--- src/rtl/issue_div_pkg.sv ---
// Shared definitions for the issue-stage units: default widths and the
// divide unit's FSM state encoding.
package issue_div_pkg;

  localparam int DIV_DATA_W = 32;
  localparam int DIV_TAG_W  = 6;

  typedef enum logic [1:0] {
    IDLE = 2'd0,
    CALC = 2'd1,
    WAIT = 2'd2
  } divState_t;

  function automatic int cntWidth(input int width);
    return (width <= 2) ? 1 : $clog2(width);
  endfunction

endpackage

--- src/rtl/issue_div_if.sv ---
// Handshake between the divide equeue, the divide unit and the CDB arbiter.
interface issue_div_if
  import issue_div_pkg::*;
#(
  parameter int DATA_W = DIV_DATA_W,
  parameter int TAG_W  = DIV_TAG_W
) ();

  logic              issuediv_ready;
  logic [DATA_W-1:0] issuediv_rsdata;
  logic [DATA_W-1:0] issuediv_rtdata;
  logic [TAG_W-1:0]  issuediv_rdtag;
  logic              issuediv_done;
  logic              div_cdb_req;
  logic              div_cdb_grant;
  logic [DATA_W-1:0] div_cdb_data;
  logic [DATA_W-1:0] div_cdb_rem;
  logic [TAG_W-1:0]  div_cdb_tag;
  logic              div_busy;

  modport slave (
    input  issuediv_ready, issuediv_rsdata, issuediv_rtdata, issuediv_rdtag,
    input  div_cdb_grant,
    output issuediv_done, div_cdb_req, div_cdb_data, div_cdb_rem, div_cdb_tag,
    output div_busy
  );

  modport master (
    output issuediv_ready, issuediv_rsdata, issuediv_rtdata, issuediv_rdtag,
    output div_cdb_grant,
    input  issuediv_done, div_cdb_req, div_cdb_data, div_cdb_rem, div_cdb_tag,
    input  div_busy
  );

endinterface

--- src/rtl/issue_div.sv ---
// Iterative signed divider (MIPS DIV semantics): one restoring quotient bit
// per cycle on magnitudes, sign fix-up at the end, result held for the CDB.
module issue_div
  import issue_div_pkg::*;
#(
  parameter int DATA_W = DIV_DATA_W,
  parameter int TAG_W  = DIV_TAG_W
) (
  input  logic        clk,
  input  logic        reset,
  issue_div_if.slave  bus
);

  localparam int                CNT_W    = cntWidth(DATA_W);
  localparam logic [CNT_W-1:0]  LAST_CNT = CNT_W'(DATA_W - 1);
  localparam logic [DATA_W-1:0] ONE      = DATA_W'(1);

  divState_t r_state;
  divState_t w_nextState;
  logic      w_accept;
  logic      w_lastStep;

  logic [CNT_W-1:0]  r_cnt;
  logic [DATA_W-1:0] r_quot;
  logic [DATA_W-1:0] r_rem;
  logic [DATA_W-1:0] r_divisor;
  logic              r_divZero;
  logic              r_negQ;
  logic              r_negR;
  logic [TAG_W-1:0]  r_tag;

  logic [DATA_W-1:0] r_data;
  logic [DATA_W-1:0] r_remOut;
  logic [TAG_W-1:0]  r_outTag;

  logic [DATA_W-1:0] w_rsAbs;
  logic [DATA_W-1:0] w_rtAbs;
  logic [DATA_W:0]   w_trial;
  logic [DATA_W:0]   w_diff;
  logic              w_qBit;
  logic [DATA_W-1:0] w_quotNext;
  logic [DATA_W-1:0] w_remNext;
  logic [DATA_W-1:0] w_quotSigned;
  logic [DATA_W-1:0] w_remSigned;

  assign w_rsAbs = bus.issuediv_rsdata[DATA_W-1] ? (~bus.issuediv_rsdata + ONE)
                                                 : bus.issuediv_rsdata;
  assign w_rtAbs = bus.issuediv_rtdata[DATA_W-1] ? (~bus.issuediv_rtdata + ONE)
                                                 : bus.issuediv_rtdata;

  // r_quot starts as the dividend and shifts quotient bits in from the right.
  assign w_trial    = {r_rem, r_quot[DATA_W-1]};
  assign w_diff     = w_trial - {1'b0, r_divisor};
  assign w_qBit     = w_trial[DATA_W] | ~w_diff[DATA_W];
  assign w_remNext  = w_qBit ? w_diff[DATA_W-1:0] : w_trial[DATA_W-1:0];
  assign w_quotNext = {r_quot[DATA_W-2:0], w_qBit};

  assign w_quotSigned = r_divZero ? '1 : (r_negQ ? (~w_quotNext + ONE) : w_quotNext);
  assign w_remSigned  = r_negR ? (~w_remNext + ONE) : w_remNext;

  assign w_lastStep = (r_state == CALC) && (r_cnt == LAST_CNT);

  always_ff @(posedge clk or negedge reset) begin
    if (!reset) begin
      r_state <= IDLE;
    end else begin
      r_state <= w_nextState;
    end
  end

  always_comb begin
    w_nextState = r_state;
    w_accept    = 1'b0;
    case (r_state)
      IDLE: begin
        if (bus.issuediv_ready) begin
          w_accept    = 1'b1;
          w_nextState = CALC;
        end
      end
      CALC: begin
        if (r_cnt == LAST_CNT) begin
          w_nextState = WAIT;
        end
      end
      WAIT: begin
        if (bus.div_cdb_grant) begin
          w_nextState = IDLE;
        end
      end
      default: w_nextState = IDLE;
    endcase
  end

  always_ff @(posedge clk or negedge reset) begin
    if (!reset) begin
      r_cnt     <= '0;
      r_quot    <= '0;
      r_rem     <= '0;
      r_divisor <= '0;
      r_divZero <= 1'b0;
      r_negQ    <= 1'b0;
      r_negR    <= 1'b0;
      r_tag     <= '0;
    end else if (w_accept) begin
      r_cnt     <= '0;
      r_quot    <= w_rsAbs;
      r_rem     <= '0;
      r_divisor <= w_rtAbs;
      r_divZero <= (bus.issuediv_rtdata == '0);
      r_negQ    <= bus.issuediv_rsdata[DATA_W-1] ^ bus.issuediv_rtdata[DATA_W-1];
      r_negR    <= bus.issuediv_rsdata[DATA_W-1];
      r_tag     <= bus.issuediv_rdtag;
    end else if (r_state == CALC) begin
      r_cnt  <= r_cnt + CNT_W'(1);
      r_quot <= w_quotNext;
      r_rem  <= w_remNext;
    end
  end

  // Result registers only load on the final step, so they stay frozen in WAIT.
  always_ff @(posedge clk or negedge reset) begin
    if (!reset) begin
      r_data   <= '0;
      r_remOut <= '0;
      r_outTag <= '0;
    end else if (w_lastStep) begin
      r_data   <= w_quotSigned;
      r_remOut <= w_remSigned;
      r_outTag <= r_tag;
    end
  end

  assign bus.issuediv_done = w_accept;
  assign bus.div_cdb_req   = (r_state == WAIT);
  assign bus.div_cdb_data  = r_data;
  assign bus.div_cdb_rem   = r_remOut;
  assign bus.div_cdb_tag   = r_outTag;
  assign bus.div_busy      = (r_state != IDLE);

endmodule

--- src/flat_wrapper.sv ---
// flat-port wrapper written by rule: the top's interface ports become plain ports
module issue_div_flat import issue_div_pkg::*;
#(
  parameter int DATA_W = DIV_DATA_W,
  parameter int TAG_W  = DIV_TAG_W
)
  (clk, reset, bus_issuediv_ready, bus_issuediv_rsdata, bus_issuediv_rtdata, bus_issuediv_rdtag, bus_div_cdb_grant, bus_issuediv_done, bus_div_cdb_req, bus_div_cdb_data, bus_div_cdb_rem, bus_div_cdb_tag, bus_div_busy);
  issue_div_if #(.DATA_W(DATA_W), .TAG_W(TAG_W)) bus_i ();
  input  logic clk;
  input  logic reset;
  input wire logic [$bits(bus_i.issuediv_ready)-1:0] bus_issuediv_ready;
  input wire logic [$bits(bus_i.issuediv_rsdata)-1:0] bus_issuediv_rsdata;
  input wire logic [$bits(bus_i.issuediv_rtdata)-1:0] bus_issuediv_rtdata;
  input wire logic [$bits(bus_i.issuediv_rdtag)-1:0] bus_issuediv_rdtag;
  input wire logic [$bits(bus_i.div_cdb_grant)-1:0] bus_div_cdb_grant;
  output wire logic [$bits(bus_i.issuediv_done)-1:0] bus_issuediv_done;
  output wire logic [$bits(bus_i.div_cdb_req)-1:0] bus_div_cdb_req;
  output wire logic [$bits(bus_i.div_cdb_data)-1:0] bus_div_cdb_data;
  output wire logic [$bits(bus_i.div_cdb_rem)-1:0] bus_div_cdb_rem;
  output wire logic [$bits(bus_i.div_cdb_tag)-1:0] bus_div_cdb_tag;
  output wire logic [$bits(bus_i.div_busy)-1:0] bus_div_busy;
  assign bus_i.issuediv_ready = bus_issuediv_ready;
  assign bus_i.issuediv_rsdata = bus_issuediv_rsdata;
  assign bus_i.issuediv_rtdata = bus_issuediv_rtdata;
  assign bus_i.issuediv_rdtag = bus_issuediv_rdtag;
  assign bus_i.div_cdb_grant = bus_div_cdb_grant;
  assign bus_issuediv_done = bus_i.issuediv_done;
  assign bus_div_cdb_req = bus_i.div_cdb_req;
  assign bus_div_cdb_data = bus_i.div_cdb_data;
  assign bus_div_cdb_rem = bus_i.div_cdb_rem;
  assign bus_div_cdb_tag = bus_i.div_cdb_tag;
  assign bus_div_busy = bus_i.div_busy;
  issue_div #(.DATA_W(DATA_W), .TAG_W(TAG_W)) u_core (.clk(clk), .reset(reset), .bus(bus_i));
endmodule
--- config.mk ---
export PLATFORM = asap7
export DESIGN_NAME = issue_div_flat
export DESIGN_NICKNAME = d
export VERILOG_FILES = /design/src/rtl/issue_div_pkg.sv /design/src/rtl/issue_div_if.sv /design/src/rtl/issue_div.sv /design/src/flat_wrapper.sv
export SDC_FILE = /design/constraint.sdc
export NUM_CORES = 1
export LEC_CHECK = 0
export ABC_AREA = 1
export BUFFER_PORTS_ARGS = -buffer_cell BUFx2_ASAP7_75t_R
export CAP_MARGIN = 10
export CORE_MARGIN = 1.2
export CORE_UTILIZATION = 50
export CORNER = WC
export CTS_CLUSTER_DIAMETER = 10
export DETAILED_ROUTE_END_ITERATION = 6
export GPL_ROUTABILITY_DRIVEN = 0
export PLACE_DENSITY = 0.7
export SLEW_MARGIN = 20
export SYNTH_ARGS = -nofsm -noshare
export SYNTH_HDL_FRONTEND = slang
export SYNTH_SLANG_ARGS = --single-unit
--- constraint.sdc ---
# times in ps, capacitances in fF
create_clock -name clk -period 1930 [get_ports clk]
set_input_delay 579 -clock clk [delete_from_list [all_inputs] [get_ports clk]]
set_output_delay 579 -clock clk [all_outputs]
set_load 2 [all_outputs]
==> results of run 1 <==
state kept, by name (all words and copies together) (netlist names):
signal,flops
u_core.r_divisor,32
u_core.r_tag,6
u_core.bus.div_cdb_rem,32
u_core.r_quot,32
u_core.bus.div_cdb_tag,6
u_core.r_negR,1
u_core.r_rem,32
u_core.bus.div_cdb_data,32
u_core.r_divZero,1
u_core.r_negQ,1
u_core.r_cnt,5
u_core.r_state,2
worst max path at each step:
stage,from,endpoint,slack (ps),cells after the start
finish,bus_issuediv_ready,bus_issuediv_done,522,4
global route,bus_issuediv_ready,bus_issuediv_done,504,4
CTS,bus_issuediv_ready,bus_issuediv_done,514,4
detailed placement,bus_issuediv_ready,bus_issuediv_done,515,4
global placement,bus_issuediv_ready,bus_issuediv_done,519,4
floorplan,bus_issuediv_ready,bus_issuediv_done,551,5
per-layer routing:
metal / GRT usage / wire length (um) / up-vias
M1: - / - / 6682
M2: 0.2859 / 2245 / 9628
M3: 0.1976 / 2378 / 1104
M4: 0.04062 / 650 / 110
M5: 0.02465 / 130 / 2
M6: 0 / 0 / 0
M7: 0 / 0 / -
layout make-up:
| type | count | area (sq um) | share of cell area |
|---|---|---|---|
| Multi-Input combinational cell | 1350 | 146.4 | 0.5543 |
| Sequential cell | 182 | 68.99 | 0.2612 |
| Inverter | 346 | 15.53 | 0.05879 |
| Timing Repair Buffer | 166 | 13.18 | 0.04991 |
| Tie cell | 182 | 7.961 | 0.03014 |
| Clock buffer | 19 | 5.555 | 0.02103 |
| Tap cell | 160 | 4.666 | 0.01767 |
| Clock inverter | 12 | 1.823 | 0.006901 |
cell usage after synthesis (all sizes together), types with 2 or more instances:
cell type	count
NAND2	226
AO32	43
BUF	127
AND5	9
OR3	25
AO221	3
OAI21	142
NOR3	8
AO21	143
AOI21	102
AOI211	3
AND3	54
OAI22	18
OR2	3
AOI22	22
OA22	2
XNOR2	37
NAND3	26
DFFASRHQN	182
AND2	52
INV	346
AND4	21
XOR2	106
NOR2	253
MAJ	2
OA21	41
AO22	6
critical path, delay by kind of cell:
kind	cells	cell delay (ps)
and+or+nand+nor	1	91
buffers and inverters	3	155
per-stage QoR:
stage	util	worst slack (ps)	instances	cell area (sq um)	hold slack, ps
floorplan	-	551.0	2187	249.6	79.09
global placement	0.5397	518.7	2382	255.6	83.34
detailed placement	0.5397	514.7	2382	255.6	83.97
CTS	0.5553	514.2	2413	263.0	83.86
global route	0.5577	504.1	2417	264.1	85.30
finish	0.5577	522.3	2417	264.1	83.77
cells by family after synthesis:
group,count (synthesis),share of synthesized area
adders and majority gates,3,0.001931
xor gates and xnor gates,143,0.09575
other,1,0.0001810
buffers and inverters,473,0.1085
and+or+nand+nor,678,0.2672
DFF,182,0.2855
AOI/OAI and AO/OA,526,0.2410
==> flow_metrics.py, run 1 <==
metrics = {
    "run_status": {
        "status": "complete, no violations",
    },
    "detailed_routing": {
        "postRouteAntennaNets": 0,
        "vias_per_cell": 7.251,
        "dr.pass1.iters": 4,
        "dr.first_iter.drc_count": 481,
        "post-route-drc-count": 0,
        "finalWirelength_um": 5405,
        "avgRoutedWirePerCell_um": 2.236,
        "num_vias": 17526,
    },
    "layout": {
        "nets": 2320,
        "diodes": 0,
        "final_common_cell": "INVx1",
        "layout_common_cells": "INVx1 (327), NOR2x1 (240), NAND2x1 (206)",
        "syn2layout_area_growth_pct": 9.292,
        "nFillCells": 2588,
        "drive_gt1_frac": 0.2153,
    },
    "worst_setup_path": {
        "startpoint_type": "primary input",
        "r2r-end": "u_core.bus.div_cdb_rem[23]",
        "critPathMostFrequentCell": "BUFx2",
        "critical_path_class": "in -> out",
        "crit_chain": "BUFx2, INVx1, NOR2x1, BUFx2",
        "slowest_delay_ps": 91,
        "crit_required_ps": 1351,
        "crit_slowest_cell": "NOR2x1",
        "ff2ff_setup_slack_ps": 820,
        "rr_startpoint": "u_core.r_quot[31]",
        "cp-end-kind": "output port",
        "arrival_ps": 829,
        "cp_max_fo": 16,
        "r2r.worst_path.cells": 18,
    },
    "sta": {
        "slew_violations": 0,
        "fin_tns_setup_ps": 0,
        "min_period_ps": 1408,
        "finalHoldViolCount": 0,
        "max_slew_margin": 0.2208,
        "finalClockSkew_ps": 10.38,
        "max_freq_mhz": 710.4,
        "rsz0062_at_grt": "no",
        "setup_viol": 0,
        "worst_pin_slew_ps": 249.4,
        "period_share": 0.7294,
    },
    "synthesis": {
        "syn_area_per_cell_sq_um": 0.1205,
        "syn_inst": 2006,
        "ys_ff_latch": 182,
        "synth_top_area_cell": "DFFASRHQNx1",
        "synth_area_sq_um": 241.6,
        "synth-seq-area-share": 0.2855,
        "synth_flop_cell": "DFFASRHQNx1",
        "ys_types": 46,
        "async_reset_ff_frac": 1.000,
        "synthTopCellsByArea": "DFFASRHQNx1 (29%), NOR2x1 (8.7%), NAND2x1 (7.5%)",
        "synth_top_area_share": 0.2855,
        "ys_warn_count": 1,
    },
    "hold_path": {
        "hold-path-endpoint": "u_core.bus.div_cdb_data[5]",
        "worstHoldStart": "u_core.bus.div_cdb_data[5]",
        "min_path_cells": 1,
        "hold_path_class": "reg -> reg",
    },
    "floorplanning": {
        "die_h_um": 24.38,
        "die_x_um": 24.38,
        "coreArea_sq_um": 473.6,
        "start_util": 0.5103,
        "num_io_pins": 147,
        "dieArea_sq_um": 594.6,
        "rows": 80,
    },
    "global_route": {
        "first_global_vias": 15661,
        "grt_max_degree": 78,
        "grt_pass1_wl_um": 8348,
        "grt.total_usage": 0.1110,
        "grt_overflow": 0,
    },
    "flow_run": {
        "max_cap_violations": 0,
    },
    "clock_network": {
        "numCtsBuffers": 17,
        "clk_pin_slew_ps": 23,
        "clock_latency_ps": 121,
        "clkSinkCount": 182,
        "clockBufferDepth": 2,
        "cts_resized": 0,
        "cts_hold_buf": 0,
        "htreeDepth": 4,
        "cts_tree": "done",
        "root_buffer": "BUFx8",
        "post-cts-setup-buffer-count": 0,
    },
    "place": {
        "dp_hpwl_um": 4369,
        "port_buffers": 146,
    },
}
Power of run 1 is not shown: default switching activity piles up to over one toggle a cycle in this logic, so the estimate is an artifact.
==> inputs of run 2 (changes only) <==
--- a/config.mk
+++ b/config.mk
@@ -5,7 +5,7 @@
 export SDC_FILE = /design/constraint.sdc
 export NUM_CORES = 1
 export LEC_CHECK = 0
-export ABC_AREA = 1
+export ABC_AREA = 0
 export BUFFER_PORTS_ARGS = -buffer_cell BUFx2_ASAP7_75t_R
 export CAP_MARGIN = 10
 export CORE_MARGIN = 1.2
@@ -14,7 +14,7 @@
 export CTS_CLUSTER_DIAMETER = 10
 export DETAILED_ROUTE_END_ITERATION = 6
 export GPL_ROUTABILITY_DRIVEN = 0
-export PLACE_DENSITY = 0.7
+export PLACE_DENSITY = 0.71
 export SLEW_MARGIN = 20
 export SYNTH_ARGS = -nofsm -noshare
 export SYNTH_HDL_FRONTEND = slang
==> constraint.sdc (replaced) <==
# times in ps, capacitances in fF
create_clock -name clk -period 1320 [get_ports clk]
set_input_delay 396 -clock clk [delete_from_list [all_inputs] [get_ports clk]]
set_output_delay 396 -clock clk [all_outputs]
set_load 2 [all_outputs]
==> flow_metrics.py, run 2 <==
metrics = {
    "run_status": {
        "status": "complete, no violations",
    },
    "sta": {
        "max_freq_mhz": 867.1,
        "finalClockSkew_ps": 9.940,
        "period_share": 0.8737,
        "worst_pin_slew_ps": 239.7,
        "fin_tns_setup_ps": 0,
        "max_slew_margin": 0.2511,
        "min_period_ps": 1153,
        "slew_violations": 0,
        "setup_viol": 0,
        "finalHoldViolCount": 0,
        "rsz0062_at_grt": "no",
    },
    "detailed_routing": {
        "vias_per_cell": 8.069,
        "post-route-drc-count": 0,
        "postRouteAntennaNets": 0,
        "dr.first_iter.drc_count": 486,
        "num_vias": 16510,
        "avgRoutedWirePerCell_um": 2.464,
        "finalWirelength_um": 5041,
        "dr.pass1.iters": 4,
    },
    "power": {
        "p_clk_frac": 0.083,
        "ir_drop_mv": 1.823,
        "switching_share": 0.4430,
        "intPower_uw": 710.1,
        "seqPwrFrac": 0.230,
        "power_density_nw_per_um2": 5276,
        "p_switching_uw": 566.5,
        "total_power_mw": 1.279,
        "p_leak_nw": 2285,
        "p_comb_frac": 0.687,
    },
    "clock_network": {
        "htreeDepth": 4,
        "cts_tree": "done",
        "clk_pin_slew_ps": 28,
        "numCtsBuffers": 17,
        "clkSinkCount": 182,
        "post-cts-setup-buffer-count": 0,
        "clockBufferDepth": 2,
        "clock_latency_ps": 135,
        "root_buffer": "BUFx4",
        "cts_resized": 0,
        "cts_hold_buf": 0,
    },
    "worst_setup_path": {
        "cp-end-kind": "flip-flop",
        "slowest_delay_ps": 97,
        "r2r.worst_path.cells": 15,
        "worst-path-buf-inv": 1,
        "critical_path_class": "in -> reg",
        "arrival_ps": 1247,
        "cp_max_fo": 5,
        "startpoint_type": "primary input",
        "r2r-end": "u_core.bus.div_cdb_rem[21]",
        "rr_startpoint": "u_core.r_divisor[0]",
        "crit_slowest_cell": "OR5x1",
        "critPathMostFrequentCell": "OR4x1",
        "crit_required_ps": 1413,
        "path_delay_family": "simple AND/OR/NAND/NOR gates",
        "crit_chain": "BUFx2, OR5x1, OR4x1, OR3x1, OR5x1, OR4x1, OR4x1, OR5x1, OR4x1, OR3x1, OA21x2, XOR2x2, OA21x2",
        "cp-startpoint": "bus_issuediv_rtdata[4]",
        "critPathCapture": "u_core.r_divisor[30]",
        "ff2ff_setup_slack_ps": 213,
        "cp.depth": 13,
    },
    "synthesis": {
        "synth_most_common_cell": "DFFASRHQNx1",
        "ys_ff_latch": 182,
        "synth_flop_cell": "DFFASRHQNx1",
        "synth-seq-area-share": 0.3154,
        "synth_top_area_cell": "DFFASRHQNx1",
        "ys_types": 38,
        "synth_area_sq_um": 218.7,
        "ys_warn_count": 1,
        "synth_top_area_share": 0.3154,
        "yosys-top-cells-count": "DFFASRHQNx1 (182), INVx1 (149), XNOR2x2 (132)",
        "syn_inst": 1625,
        "syn_area_per_cell_sq_um": 0.1346,
        "async_reset_ff_frac": 1.000,
        "synthTopCellsByArea": "DFFASRHQNx1 (32%), XNOR2x2 (9.7%), OA21x2 (4.9%)",
    },
    "floorplanning": {
        "die_h_um": 23.31,
        "start_util": 0.5114,
        "num_io_pins": 147,
        "coreArea_sq_um": 427.7,
        "rows": 76,
        "die_x_um": 23.31,
        "dieArea_sq_um": 543.5,
    },
    "layout": {
        "finalInstanceArea_sq_um": 242.4,
        "syn2layout_area_growth_pct": 10.83,
        "layout_common_cells": "DFFASRHQNx1 (182), TIEHIx1 (182), BUFx2 (158)",
        "fin_cells": 2046,
        "nets": 1957,
        "utilization": 0.5667,
        "diodes": 0,
        "drive_gt1_frac": 0.3712,
    },
    "place": {
        "port_buffers": 146,
        "place_inst": 2015,
        "dp_hpwl_um": 3875,
        "placed_area_sq_um": 235.8,
    },
    "flow_run": {
        "max_cap_violations": 0,
    },
    "global_route": {
        "first_global_vias": 14265,
        "grt_pass1_wl_um": 7709,
        "grt_overflow": 0,
        "grt.total_usage": 0.1106,
        "grt_max_degree": 73,
    },
    "hold_path": {
        "hold_path_class": "reg -> reg",
    },
}
-- run 2: cell types whose count changed in the layout (fill, tap and decap cells not counted), sizes merged, moves of 22 or more --
| cell | change |
|---|---|
| AND2 | +55 |
| AO21 | -23 |
| AOI21 | -84 |
| INV | -201 |
| NAND2 | -112 |
| NOR2 | -217 |
| OA21 | +63 |
| OA211 | +44 |
| OAI21 | -109 |
| OR2 | +42 |
| OR4 | +22 |
| XNOR2 | +95 |
| XOR2 | -76 |
-- run 2: worst min-delay path by stage --
stage	from	slack, ps	cells past startpoint	to
global route	u_core.bus.div_cdb_data[27]	85	1	u_core.bus.div_cdb_data[27]
global placement	u_core.bus.div_cdb_data[9]	83	1	u_core.bus.div_cdb_data[9]
floorplan	u_core.r_divZero	78	1	u_core.r_divZero
detailed placement	u_core.bus.div_cdb_data[6]	84	1	u_core.bus.div_cdb_data[6]
CTS	u_core.bus.div_cdb_data[24]	84	1	u_core.bus.div_cdb_data[24]
finish	u_core.bus.div_cdb_data[27]	83	1	u_core.bus.div_cdb_data[27]
-- run 2: logic make-up after synthesis --
logic type,share of synthesized area
fa+ha+maj,0.003333
compound gates,0.2736
flops,0.3154
xor+xnor,0.1188
simple gates,0.2215
buf+inv,0.06713
other cells,0.0002000
-- run 2: cell type report --
cell class,count,area [sq um]
clock buffers,18,3.543
clock inverters,13,3.033
multi-input cells,1181,135.0
repair buffers,169,12.89
fillers,2379,185.3
flip-flops and latches,182,68.99
tie cells,182,7.961
inverters,149,6.546
well taps,152,4.432
-- run 2: metrics by stage --
step / hold WS (ps) / setup slack, ps
floorplan: 78.08 / 72.49
global placement: 83.24 / 44.74
detailed placement: 83.84 / 39.12
CTS: 83.63 / 172.8
global route: 85.48 / 158.8
finish: 83.01 / 166.7
-- run 2: routing by layer --
metal	GRT usage	share of wire	wire length (um)
M6	0	0	0
M7	0	0	0
M5	0.02541	0.026	133
M2	0.2963	0.42	2104
M3	0.1969	0.44	2228
M4	0.02726	0.11	574
-- run 2: worst register-to-register path: stages (launching register included) --
cell	delay (ps)
DFFASRHQNx1	95
INVx1	33
AND2x2	40
FAx1	48
MAJx2	56
MAJx2	41
AO21x1	60
AO21x1	73
AOI221x1	118
BUFx5	103
OR3x1	85
AOI221x1	55
AND3x1	91
AND5x1	94
OA21x2	46
OA31x2	38
-- run 2: power groups by stage --
stage	Combinational [mW]	Sequential (mW)	Clock [mW]
global route	0.915	0.299	0.111
detailed placement	0.869	0.296	0
CTS	0.873	0.293	0.107
finish	0.879	0.295	0.106
floorplan	0.785	0.274	0
global placement	0.858	0.294	0
No activity file was read; power rests on OpenSTA's default activity.
==> inputs of run 3 (changes only) <==
--- a/config.mk
+++ b/config.mk
@@ -14,8 +14,9 @@
 export CTS_CLUSTER_DIAMETER = 10
 export DETAILED_ROUTE_END_ITERATION = 6
 export GPL_ROUTABILITY_DRIVEN = 0
+export GPL_TIMING_DRIVEN = 0
 export PLACE_DENSITY = 0.71
-export SLEW_MARGIN = 20
+export SLEW_MARGIN = 15
 export SYNTH_ARGS = -nofsm -noshare
 export SYNTH_HDL_FRONTEND = slang
 export SYNTH_SLANG_ARGS = --single-unit
==> flow_metrics.py, run 3 (synthesized netlist as in run 2, its figures left out) <==
metrics = {
    "detailed_routing": {
        "avgRoutedWirePerCell_um": 2.597,
        "wl_m4_um": 701,
        "wl_m3_um": 2511,
        "post-route-drc-count": 0,
        "vias_per_cell": 8.158,
        "wirelength_m2_um": 2176,
        "highest-signal-layer": "M6",
        "postRouteAntennaNets": 0,
        "dr.pass1.iters": 4,
        "num_vias": 17449,
        "finalWirelength_um": 5554,
        "dr.first_iter.drc_count": 479,
    },
    "worst_setup_path": {
        "critPathMostFrequentCell": "OR4x1",
        "r2r.worst_path.cells": 16,
        "startpoint_type": "primary input",
        "critical_path_class": "in -> reg",
        "cp-end-kind": "flip-flop",
        "worst-path-buf-inv": 1,
        "cp.depth": 13,
        "cp_max_fo": 5,
        "arrival_ps": 1291,
        "crit_required_ps": 1413,
        "path_delay_family": "simple AND/OR/NAND/NOR gates",
        "crit_slowest_cell": "OR5x1",
        "crit_chain": "BUFx2, OR5x1, OR4x1, OR3x1, OR5x1, OR4x1, OR4x1, OR5x1, OR4x1, OR3x1, OA21x2, XOR2x2, OA21x2",
        "slowest_delay_ps": 100,
    },
    "power": {
        "total_power_mw": 1.329,
        "ir_drop_mv": 1.759,
        "p_leak_nw": 2410,
        "power_density_nw_per_um2": 5337,
    },
    "clock_network": {
        "clk_pin_slew_ps": 27,
        "root_buffer": "BUFx4",
        "cts_resized": 0,
        "cts_tree": "done",
        "numCtsBuffers": 17,
        "htreeDepth": 4,
        "clock_latency_ps": 133,
        "clockBufferDepth": 2,
        "cts_hold_buf": 0,
        "post-cts-setup-buffer-count": 0,
        "clkSinkCount": 182,
    },
    "sta": {
        "rsz0062_at_grt": "no",
        "fin_tns_setup_ps": 0,
        "min_period_ps": 1198,
        "hold_ws_ps": 83.08,
        "period_share": 0.9079,
        "fin_ws_ps": 121.6,
        "max_freq_mhz": 834.4,
        "finalClockSkew_ps": 8.951,
        "worst_pin_slew_ps": 194.7,
        "setup_viol": 0,
        "max_slew_margin": 0.3917,
        "slew_violations": 0,
        "finalHoldViolCount": 0,
    },
    "global_route": {
        "first_global_vias": 14903,
        "grt_pass1_wl_um": 8304,
        "grt_max_degree": 53,
        "grt.total_usage": 0.1216,
        "grt_overflow": 0,
    },
    "place": {
        "dp_hpwl_um": 4499,
        "port_buffers": 146,
        "place_ws_ps": -9.235,
    },
    "floorplanning": {
        "coreArea_sq_um": 427.7,
        "rows": 76,
        "die_h_um": 23.31,
        "num_io_pins": 147,
        "start_util": 0.5114,
        "dieArea_sq_um": 543.5,
        "die_x_um": 23.31,
    },
    "flow_run": {
        "max_cap_violations": 0,
    },
    "layout": {
        "syn2layout_area_growth_pct": 13.85,
        "final_common_cell": "BUFx2",
        "nFillCells": 2336,
        "drive_gt1_frac": 0.3996,
        "layout_common_cells": "BUFx2 (258), DFFASRHQNx1 (182), TIEHIx1 (182)",
        "diodes": 0,
        "nets": 2049,
    },
    "run_status": {
        "status": "complete, no violations",
    },
    "hold_path": {
        "min_path_cells": 1,
        "hold_path_class": "reg -> reg",
    },
}
-- run 3: cell types whose count changed in the layout (fill, tap and decap cells not counted), moves of 2 or more --
cell	previous run	this run
BUFx3	4	0
BUFx5	3	0
BUFx2	158	258
BUFx24	0	2
CKINVDCx5p33	2	0
BUFx6f	2	0
-- run 3: per-stage QoR --
stage | utilization | cell area, sq um | cells
floorplan | - | 226.6 | 1806
global placement | 0.5651 | 241.7 | 2104
detailed placement | 0.5681 | 243.0 | 2107
CTS | 0.5822 | 249.0 | 2139
global route | 0.5822 | 249.0 | 2139
finish | 0.5822 | 249.0 | 2139
-- run 3: final cells by class --
cell class	count	area, sq um	share of cell area
Buffer	112	8.165	0.03279
Clock inverter	12	2.143	0.008608
Clock buffer	20	3.849	0.01546
Multi-Input combinational cell	1181	135.0	0.5422
Sequential cell	182	68.99	0.2771
Inverter	149	6.517	0.02617
Timing Repair Buffer	149	11.94	0.04796
Tap cell	152	4.432	0.01780
Tie cell	182	7.961	0.03197
-- run 3: metal layers --
layer	vias to the layer above	global-route usage
M5	5	0.02963
M3	1354	0.2244
M6	0	0
M7	-	0
M1	6249	-
M4	126	0.03177
M2	9715	0.3130
-- run 3: power breakdown --
part | internal (mW) | switching, mW | total (mW)
sequential | 0.220 | 0.0657 | 0.286
clock | 0.0526 | 0.0537 | 0.106
combinational | 0.467 | 0.468 | 0.937
-- run 3: worst register-to-register path: cells and delay by family (launching register included) --
kind                       cells  stage delay [ps]
AOI/OAI and AO/OA              6              412
DFF                            1               98
buffers and inverters          3              161
adders and majority gates      3              140
and+or+nand+nor                4              265
-- run 3: path summary, 6_finish.rpt --
path                                        startpoint                          end  slack (ps)
setup / recovery                bus_issuediv_rtdata[4]         u_core.r_divisor[30]         122
hold / removal             u_core.bus.div_cdb_data[27]  u_core.bus.div_cdb_data[27]          83
setup reg to reg                   u_core.r_divisor[0]   u_core.bus.div_cdb_rem[31]         236
hold reg to reg            u_core.bus.div_cdb_data[27]  u_core.bus.div_cdb_data[27]          83
max in group asynchronous                        reset   u_core.bus.div_cdb_rem[26]         901
min in group asynchronous                        reset   u_core.bus.div_cdb_data[8]         260
